<file path="config.mk">
export PLATFORM = ihp-sg13g2
export DESIGN_NAME = rtc_bus_sequencer
export DESIGN_NICKNAME = d
export VERILOG_FILES = /design/src/rtl/rtc_bus_sequencer.sv
export SDC_FILE = /design/constraint.sdc
export NUM_CORES = 1
export LEC_CHECK = 0
export CAP_MARGIN = 10
export CORE_MARGIN = 20
export CORE_UTILIZATION = 25
export DETAILED_ROUTE_END_ITERATION = 12
export DONT_BUFFER_PORTS = 1
export PLACE_DENSITY = 0.35
export SLEW_MARGIN = 20
export SYNTH_ARGS = -nofsm -noshare
export SYNTH_HDL_FRONTEND = slang
export SYNTH_SLANG_ARGS = --single-unit
export TNS_END_PERCENT = 100
</file>
<file path="constraint.sdc">
create_clock -name clk -period 1.4 [get_ports clk]
set_clock_uncertainty 0.1 [all_clocks]
set_input_delay 0.07 -clock clk [delete_from_list [all_inputs] [get_ports clk]]
set_output_delay 0.07 -clock clk [all_outputs]
set_load 0.01 [all_outputs]
</file>
<file path="src/rtl/rtc_bus_sequencer.sv">
// Multi-channel round-robin sequencer driving the RTC multiplexed address/data bus.
// Optional macro RTC_CH0_PRIO_EN gives channel 0 strict priority over the round-robin channels.
module rtc_bus_sequencer #(
    parameter int unsigned NUM_CH    = 4,
    parameter int unsigned DW        = 8,
    parameter int unsigned PHASE_CYC = 10
) (
    input  logic                 clk,
    input  logic                 reset,
    input  logic [NUM_CH-1:0]    req_i,
    input  logic [NUM_CH-1:0]    we_i,
    input  logic [NUM_CH*DW-1:0] addr_i,
    input  logic [NUM_CH*DW-1:0] wdata_i,
    output logic [NUM_CH-1:0]    grant_o,
    output logic                 done_o,
    output logic [DW-1:0]        rdata_o,
    output logic                 busy_o,
    input  logic                 rst_req_i,
    output logic                 rst_ack_o,
    output logic                 cs_n_o,
    output logic                 rd_n_o,
    output logic                 wr_n_o,
    output logic                 ad_o,
    output logic [DW-1:0]        bus_out_o,
    output logic                 bus_oe_o,
    input  logic [DW-1:0]        bus_in_i
);

    localparam int unsigned CW = (PHASE_CYC > 1) ? $clog2(PHASE_CYC) : 1;
    localparam int unsigned PW = (NUM_CH > 1) ? $clog2(NUM_CH) : 1;
    localparam logic [CW-1:0] CntLast = CW'(PHASE_CYC - 1);

    // Enumerator order matters: bus states advance by incrementing the encoding.
    typedef enum logic [2:0] {
        StIdle,
        StASet,
        StAStb,
        StAHld,
        StDSet,
        StDStb,
        StDHld,
        StDone
    } state_e;

    state_e            state_q;
    logic [CW-1:0]     cnt_q;
    logic [PW-1:0]     ptr_q;
    logic              we_q;
    logic [DW-1:0]     addr_q;
    logic [DW-1:0]     wdata_q;
    logic [NUM_CH-1:0] grant_q;
    logic              done_q;
    logic [DW-1:0]     rdata_q;
    logic              busy_q;
    logic              rst_ack_q;
    logic              cs_n_q;
    logic              rd_n_q;
    logic              wr_n_q;
    logic              ad_q;
    logic              bus_oe_q;
    logic [DW-1:0]     bus_out_q;

    logic [PW-1:0]     cand;
    logic [PW-1:0]     win_idx;
    logic [PW-1:0]     ptr_nxt;
    logic              win_vld;
    logic              ptr_upd;
    logic              we_sel;
    logic [DW-1:0]     addr_sel;
    logic [DW-1:0]     wdata_sel;
    logic [NUM_CH-1:0] win_oh;

    // Scan from the pointer downwards in priority so the nearest requester overwrites last.
    always_comb begin
        cand    = '0;
        win_idx = '0;
        ptr_upd = 1'b1;
        win_vld = (|req_i) && !rst_req_i;
        for (int k = NUM_CH - 1; k >= 0; k--) begin
            cand = PW'((int'(ptr_q) + k) % NUM_CH);
            if (req_i[cand]) begin
                win_idx = cand;
            end
        end
`ifdef RTC_CH0_PRIO_EN
        if (req_i[0]) begin
            win_idx = '0;
            ptr_upd = 1'b0;
        end
`endif
        ptr_nxt = PW'((int'(win_idx) + 1) % NUM_CH);
    end

    always_comb begin
        we_sel    = 1'b0;
        addr_sel  = '0;
        wdata_sel = '0;
        win_oh    = '0;
        for (int i = 0; i < NUM_CH; i++) begin
            if (win_idx == PW'(i)) begin
                we_sel    = we_i[i];
                addr_sel  = addr_i[i*DW +: DW];
                wdata_sel = wdata_i[i*DW +: DW];
                win_oh[i] = 1'b1;
            end
        end
    end

    // Bus outputs are decoded from the registered state, so they trail the state by one cycle;
    // grant is set directly on the arbitration edge, giving grant-to-done of 6*PHASE_CYC+1.
    always_ff @(posedge clk) begin
        if (reset) begin
            state_q   <= StIdle;
            cnt_q     <= '0;
            ptr_q     <= '0;
            we_q      <= 1'b0;
            addr_q    <= '0;
            wdata_q   <= '0;
            grant_q   <= '0;
            done_q    <= 1'b0;
            rdata_q   <= '0;
            busy_q    <= 1'b0;
            rst_ack_q <= 1'b0;
            cs_n_q    <= 1'b1;
            rd_n_q    <= 1'b1;
            wr_n_q    <= 1'b1;
            ad_q      <= 1'b0;
            bus_oe_q  <= 1'b0;
            bus_out_q <= '0;
        end else begin
            cs_n_q    <= 1'b1;
            rd_n_q    <= 1'b1;
            wr_n_q    <= 1'b1;
            ad_q      <= 1'b0;
            bus_oe_q  <= 1'b0;
            bus_out_q <= '0;
            done_q    <= 1'b0;
            busy_q    <= (state_q != StIdle);
            rst_ack_q <= rst_req_i && (rst_ack_q || (state_q == StIdle));

            // Capture on the trailing edge of the visible read strobe.
            if (!rd_n_q && (state_q == StDHld)) begin
                rdata_q <= bus_in_i;
            end

            if ((state_q != StIdle) && (state_q != StDone)) begin
                if (cnt_q == CntLast) begin
                    cnt_q   <= '0;
                    state_q <= state_e'(state_q + 3'd1);
                end else begin
                    cnt_q <= cnt_q + CW'(1);
                end
            end

            unique case (state_q)
                StIdle: begin
                    if (win_vld) begin
                        state_q <= StASet;
                        cnt_q   <= '0;
                        grant_q <= win_oh;
                        busy_q  <= 1'b1;
                        we_q    <= we_sel;
                        addr_q  <= addr_sel;
                        wdata_q <= wdata_sel;
                        if (ptr_upd) begin
                            ptr_q <= ptr_nxt;
                        end
                    end
                end
                StASet, StAHld: begin
                    bus_oe_q  <= 1'b1;
                    bus_out_q <= addr_q;
                end
                StAStb: begin
                    cs_n_q    <= 1'b0;
                    wr_n_q    <= 1'b0;
                    bus_oe_q  <= 1'b1;
                    bus_out_q <= addr_q;
                end
                StDSet, StDHld: begin
                    ad_q      <= 1'b1;
                    bus_oe_q  <= we_q;
                    bus_out_q <= we_q ? wdata_q : '0;
                end
                StDStb: begin
                    ad_q      <= 1'b1;
                    cs_n_q    <= 1'b0;
                    wr_n_q    <= !we_q;
                    rd_n_q    <= we_q;
                    bus_oe_q  <= we_q;
                    bus_out_q <= we_q ? wdata_q : '0;
                end
                StDone: begin
                    grant_q <= '0;
                    done_q  <= 1'b1;
                    state_q <= StIdle;
                end
            endcase
        end
    end

    assign grant_o   = grant_q;
    assign done_o    = done_q;
    assign rdata_o   = rdata_q;
    assign busy_o    = busy_q;
    assign rst_ack_o = rst_ack_q;
    assign cs_n_o    = cs_n_q;
    assign rd_n_o    = rd_n_q;
    assign wr_n_o    = wr_n_q;
    assign ad_o      = ad_q;
    assign bus_out_o = bus_out_q;
    assign bus_oe_o  = bus_oe_q;

endmodule

</file>
=== Yosys cells after proc, flatten, opt, wreduce, memory -nomap -nowiden ===
Index checks and enable logic that the tools add are counted.

* Add/sub/neg operators: 6
* Magnitude comparators: 4
* Equality and inequality tests: 13
* Multiplexer cells: 47
* Bitwise operators: 1
* Reductions and logical operators: 19

{| class="wikitable"
|+ Operators by type and width
! operator !! count
|-
| 2-to-1 mux 8 bit || 9
|-
| 2-to-1 mux 4 bit || 5
|-
| 2-to-1 mux 1 bit || 17
|-
| case mux 8 bit (2 select lines) || 1
|-
| == test 3 bit, second input constant || 4
|-
| < comparator 2 x 3 -> 1 bit, second input constant || 4
|-
| 2-to-1 mux 3 bit || 3
|-
| binary-select mux 1 bit (select 2 bit) || 4
|-
| 2-to-1 mux 2 bit || 4
|-
| case mux 4 bit (2 select lines) || 1
|-
| == test 3 x 2 -> 1 bit, second input constant || 2
|-
| case mux 3 bit (2 select lines) || 1
|-
| OR reduction 3 bit || 2
|-
| adder 2 x 1 -> 2 bit, second input constant || 2
|-
| adder 2 bit, second input constant || 2
|-
| adder 4 x 1 -> 4 bit, second input constant || 1
|-
| == test 2 bit, second input constant || 2
|-
| == test 4 bit, second input constant || 1
|-
| logical AND 1 bit || 4
|-
| case mux 1 bit (2 select lines) || 2
|-
| AND reduction 2 bit || 2
|-
| OR reduction 2 bit || 2
|-
| OR reduction 4 bit || 1
|-
| adder 3 x 1 -> 3 bit, second input constant || 1
|-
| 11 further kinds || 13
|}

* Flip-flop bits (word level): 54
* Input port bits: 83
* Output and inout bits: 28
* Word-level logic and storage cells: 107

=== Depth between registers and ports, before layout ===
* Depth after elaboration: 12
* Mapped depth: 9
* Gate-level depth less buffers: 5

=== Least setup slack after synthesis ===
No wires, ideal clock.

* Path kind: reg-to-reg
* Start: register ptr_q[0]
* End: register addr_q[0]
* Setup time: 119 ps
* Arrival time: 1067 ps
* Required time: 1181 ps
* Setup slack: 114 ps
* Stages on the path, launching flop included: 10
* Buffers on the path: 4
* Clock period less this slack: 1286 ps
* Cell sequence: dfrbpq_1 -> nor2b_1 -> buf_4 -> or4_1 -> buf_4 -> and2_1 -> buf_4 -> buf_8 -> mux2_1 -> a21o_1

* Word-level cells in the longest chain between the ends: 12
* Elaborated cells between the ends (all ways): 23
* Classes of those cells: add/sub (3); eq/ne (3); mux (16); reduce/logical (1)

{| class="wikitable"
|+ Ends and longest elaborated chain
! item !! line !! source
|-
| start: declaration || 47 || <nowiki>logic [PW-1:0] ptr_q;</nowiki>
|-
| start signal: assignment || 166 || <nowiki>ptr_q <= ptr_nxt;</nowiki>
|-
| adder 2 bit || 80 || <nowiki>cand = PW'((int'(ptr_q) + k) % NUM_CH);</nowiki>
|-
| binary-select mux 1 bit (select 2 bit) || 81 || <nowiki>if (req_i[cand]) begin</nowiki>
|-
| 2-to-1 mux 1 bit (implied by the code) || 81 ||
|-
| 2-to-1 mux 2 bit (3 in series) || 81 ||
|-
| 2-to-1 mux 2 bit (*) || 81 ||
|-
| zero test 2 bit || 100 || <nowiki>if (win_idx == PW'(i)) begin</nowiki>
|-
| 2-to-1 mux 8 bit (3 in series) || 100 ||
|-
| 2-to-1 mux 8 bit (*) || 100 ||
|-
| end signal: assignment || 163 || <nowiki>addr_q <= addr_sel;</nowiki>
|-
| end: declaration || 49 || <nowiki>logic [DW-1:0] addr_q;</nowiki>
|}

Mark *: on every way between the ends. The rest lies on a longest branch, timed or not. The select of a mux whose other input is x is not followed.
A chain may end at the register's enable or synchronous reset.

=== Final worst setup path ===
* Start: register ptr_q[1]
* End: register addr_q[5]

The elaborated chain is that of the path after synthesis.

==> run_results.csv <==
group,metric,value,unit
drt,wirelength,16900,microns
power_and_ir_drop,power_density,485,mW/mm^2
floorplan,n_tap_cell,0,
global_route,grt_pass1_vias,3260,
critical_path,crit_chain,"inv_1, or4_1, and2_1, buf_8, mux2_1, a21o_1",
floorplan,initial_core_util,25.8,%
global_route,grt_overflow,0,
clock_network,cts_root_buf,"buf_8",
drt,drt_iter0_drc,135,
drt,antenna_left,0,
logic_synthesis,ys_seq_area_share,43.8,%
clock_network,path_clk_slew,0.03,ns
sta,hold_violations,0,
critical_path,cp-end-kind,"register",
clock_network,clockBufferDepth,2,
clock_network,cts_buffers,9,
logic_synthesis,synth_compound_gate_area_share,17.2,%
global_route,grt_pass1_wl,24200,microns
sta,relSlewSlack,85.2,%
floorplan,chipWidth,195,microns
placement,dpl_worst_slack,0.0640,ns
logic_synthesis,ys_ff_latch,54,
sta,post-route-period-util,93.6,%
status,status,"completed",
power_and_ir_drop,ir_drop,0.00659,V
sta,setup_violations,0,
drt,dr.pass1.iters,4,
cells_and_area,final_nets,605,
power_and_ir_drop,power,3670,uW
drt,drc,0,
clock_network,htree_levels,3,
critical_path,crit_arrival,1.28,ns
sta,finalMaxSlewViolations,0,
floorplan,die_y,195,microns
placement,dp_hpwl,13600,microns
global_route,grtUsageTotal,5.82,%
logic_synthesis,yosys_most_used_dff,"dfrbpq_1",
placement,port_buffers,0,
critical_path,slowest_delay,0.29,ns
logic_synthesis,ys_types,32,
cells_and_area,layout_commonest_cell,"nand2_1",
cells_and_area,syn2layout_area_growth,25.2,%
global_route,grt_use_metal4,0,%
global_route,grtUsagemetal3,9.67,%
critical_path,start_kind,"register",
drt,drt-vias-per-instance,6.02,
cells_and_area,drive_gt1_share,5.36,%
drt,num_vias,3141,
critical_path,critPathSlowestCell,"or4_1",
logic_synthesis,syn_inst,389,
min_path,min_path_type,"in2reg",
floorplan,std_cell_rows,40,
logic_synthesis,synth_xor_area_share,0.721,%
logic_synthesis,synth-warning-count,1,
cells_and_area,utilization,32.2,%
clock_network,clock-sinks,54,
global_route,antenna_found_initial,0,
cells_and_area,antenna_cells,0,
floorplan,dieArea,0.0382,sq mm
cells_and_area,fillers,1592,
sta,fanout_violations,0,
power_and_ir_drop,leakage,1.02,uW
floorplan,core,0.0234,sq mm
critical_path,crit_required,1.37,ns
sta,max_freq,763,MHz
sta,worstMarginPinSlew,0.371,ns
clock_network,clk_latency,0.18,ns
sta,post-route-min-period,1.31,ns
global_route,globalRoutemetal2Util,14.1,%
logic_synthesis,synth-simple-area-share,26.8,%
logic_synthesis,syn_area,0.00604,sq mm
global_route,top_usage_layer,"Metal2",
logic_synthesis,synth_comb_area_leader,"simple AND/OR/NAND/NOR gates",
drt,wire_per_inst,32.3,microns
floorplan,ios,111,
logic_synthesis,synth_area_per_cell,15.5,sq um
cells_and_area,layout_common_cells,"61 x nand2_1, 54 x dfrbpq_1, 54 x tiehi",
clock_network,cts_tree,"built",
job,drv_cap,0,
placement,gp_congestion,0.553,
logic_synthesis,muxShareOfSynthArea,5.11,%
sta,layout_setup_ws,0.0890,ns
global_route,grt_max_degree,22,
critical_path,path_max_fanout,8,
critical_path,crit_type,"reg2reg",
-- metrics by stage --
stage                     cell area (sq um)  hold slack [ns]  std cells  setup TNS (ns)
final                                  7560           0.0178        522               0
after CTS                              7390         0.000456        509               0
after global routing                   7560          0.00485        522        -0.00794
after floorplan                        6420           0.0556        442               0
after detailed placement               6610           0.0497        464               0
after global placement                 6610           0.0450        464               0
-- cell usage after synthesis, types with 17 or more instances --
master	n	area share (%)
nor2_1	26	3.1
nand2_1	61	7.3
buf_1	20	2.4
a21o_1	18	3.8
dfrbpq_1	54	44
a221oi_1	18	4.3
nand3_1	28	4.2
mux2_1	17	5.1
and3_1	18	3.8
a22oi_1	26	4.7
nor4_1	17	3.1
a21oi_1	23	3.5
-- layer usage --
layer | vias to the layer above | wire length [microns]
Metal2 | 1432 | 8800
Metal5 | - | 0
Metal1 | 1665 | -
Metal4 | 0 | 288
Metal3 | 44 | 7770
-- layout make-up --
| type | count | area [sq um] | area share (%) |
|---|---|---|---|
| inverters | 10 | 54.4 | 0.720 |
| clock inverters | 2 | 10.9 | 0.144 |
| repair buffers | 102 | 1230 | 16.3 |
| multi-input cells | 291 | 3010 | 39.9 |
| tie cells | 54 | 392 | 5.18 |
| clock buffers | 9 | 212 | 2.81 |
| flip-flops and latches | 54 | 2650 | 35.0 |
-- state kept, by name, indices dropped and copies added, names as in the netlist, 2 cells and up --
signal and cells:
bus_out_o 8, rdata_o 8, ptr_q 2, addr_q 8
cnt_q 4, wdata_q 8, grant_o 4, state_q 3
-- worst max-delay path: cells and delay by family, from the launching register on --
| family | cells | cell delay [ns] |
|---|---|---|
| compound gates | 1 | 0.11 |
| flops | 1 | 0.22 |
| simple gates | 2 | 0.45 |
| mux | 1 | 0.13 |
| buf+inv | 2 | 0.17 |
-- power breakdown --
group	switching [uW]	total [uW]	internal [uW]
clock network	403	882	478
logic	286	573	286
registers	42.1	2210	2170
total	732	3670	2930
-- cells by family after synthesis --
logic type	after synthesis
compound gates	91
xor+xnor	3
buf+inv	43
flops	54
mux	17
other cells	1
simple gates	180
-- worst paths after layout --
path         slack (ns)                    start                       to  depth (start not counted)
max                0.09    ptr_q[1]$_SDFFE_PP0P_   addr_q[5]$_SDFFE_PP0P_                          6
min                0.02               addr_i[23]   addr_q[7]$_SDFFE_PP0P_                          2
max reg2reg        0.09    ptr_q[1]$_SDFFE_PP0P_   addr_q[5]$_SDFFE_PP0P_                          6
min reg2reg        0.23  rdata_o[4]$_SDFFE_PP0P_  rdata_o[4]$_SDFFE_PP0P_                          2
-- what timing repair did --
item / CTS / global route
gates resized for setup: 0 / 3
hold buffers: 34 / 5
hold endpoints to repair: 39 / 3
endpoints found under the setup margin: 0 / 7
setup buffers: 0 / 4
Power figures use the tool's default switching activity.
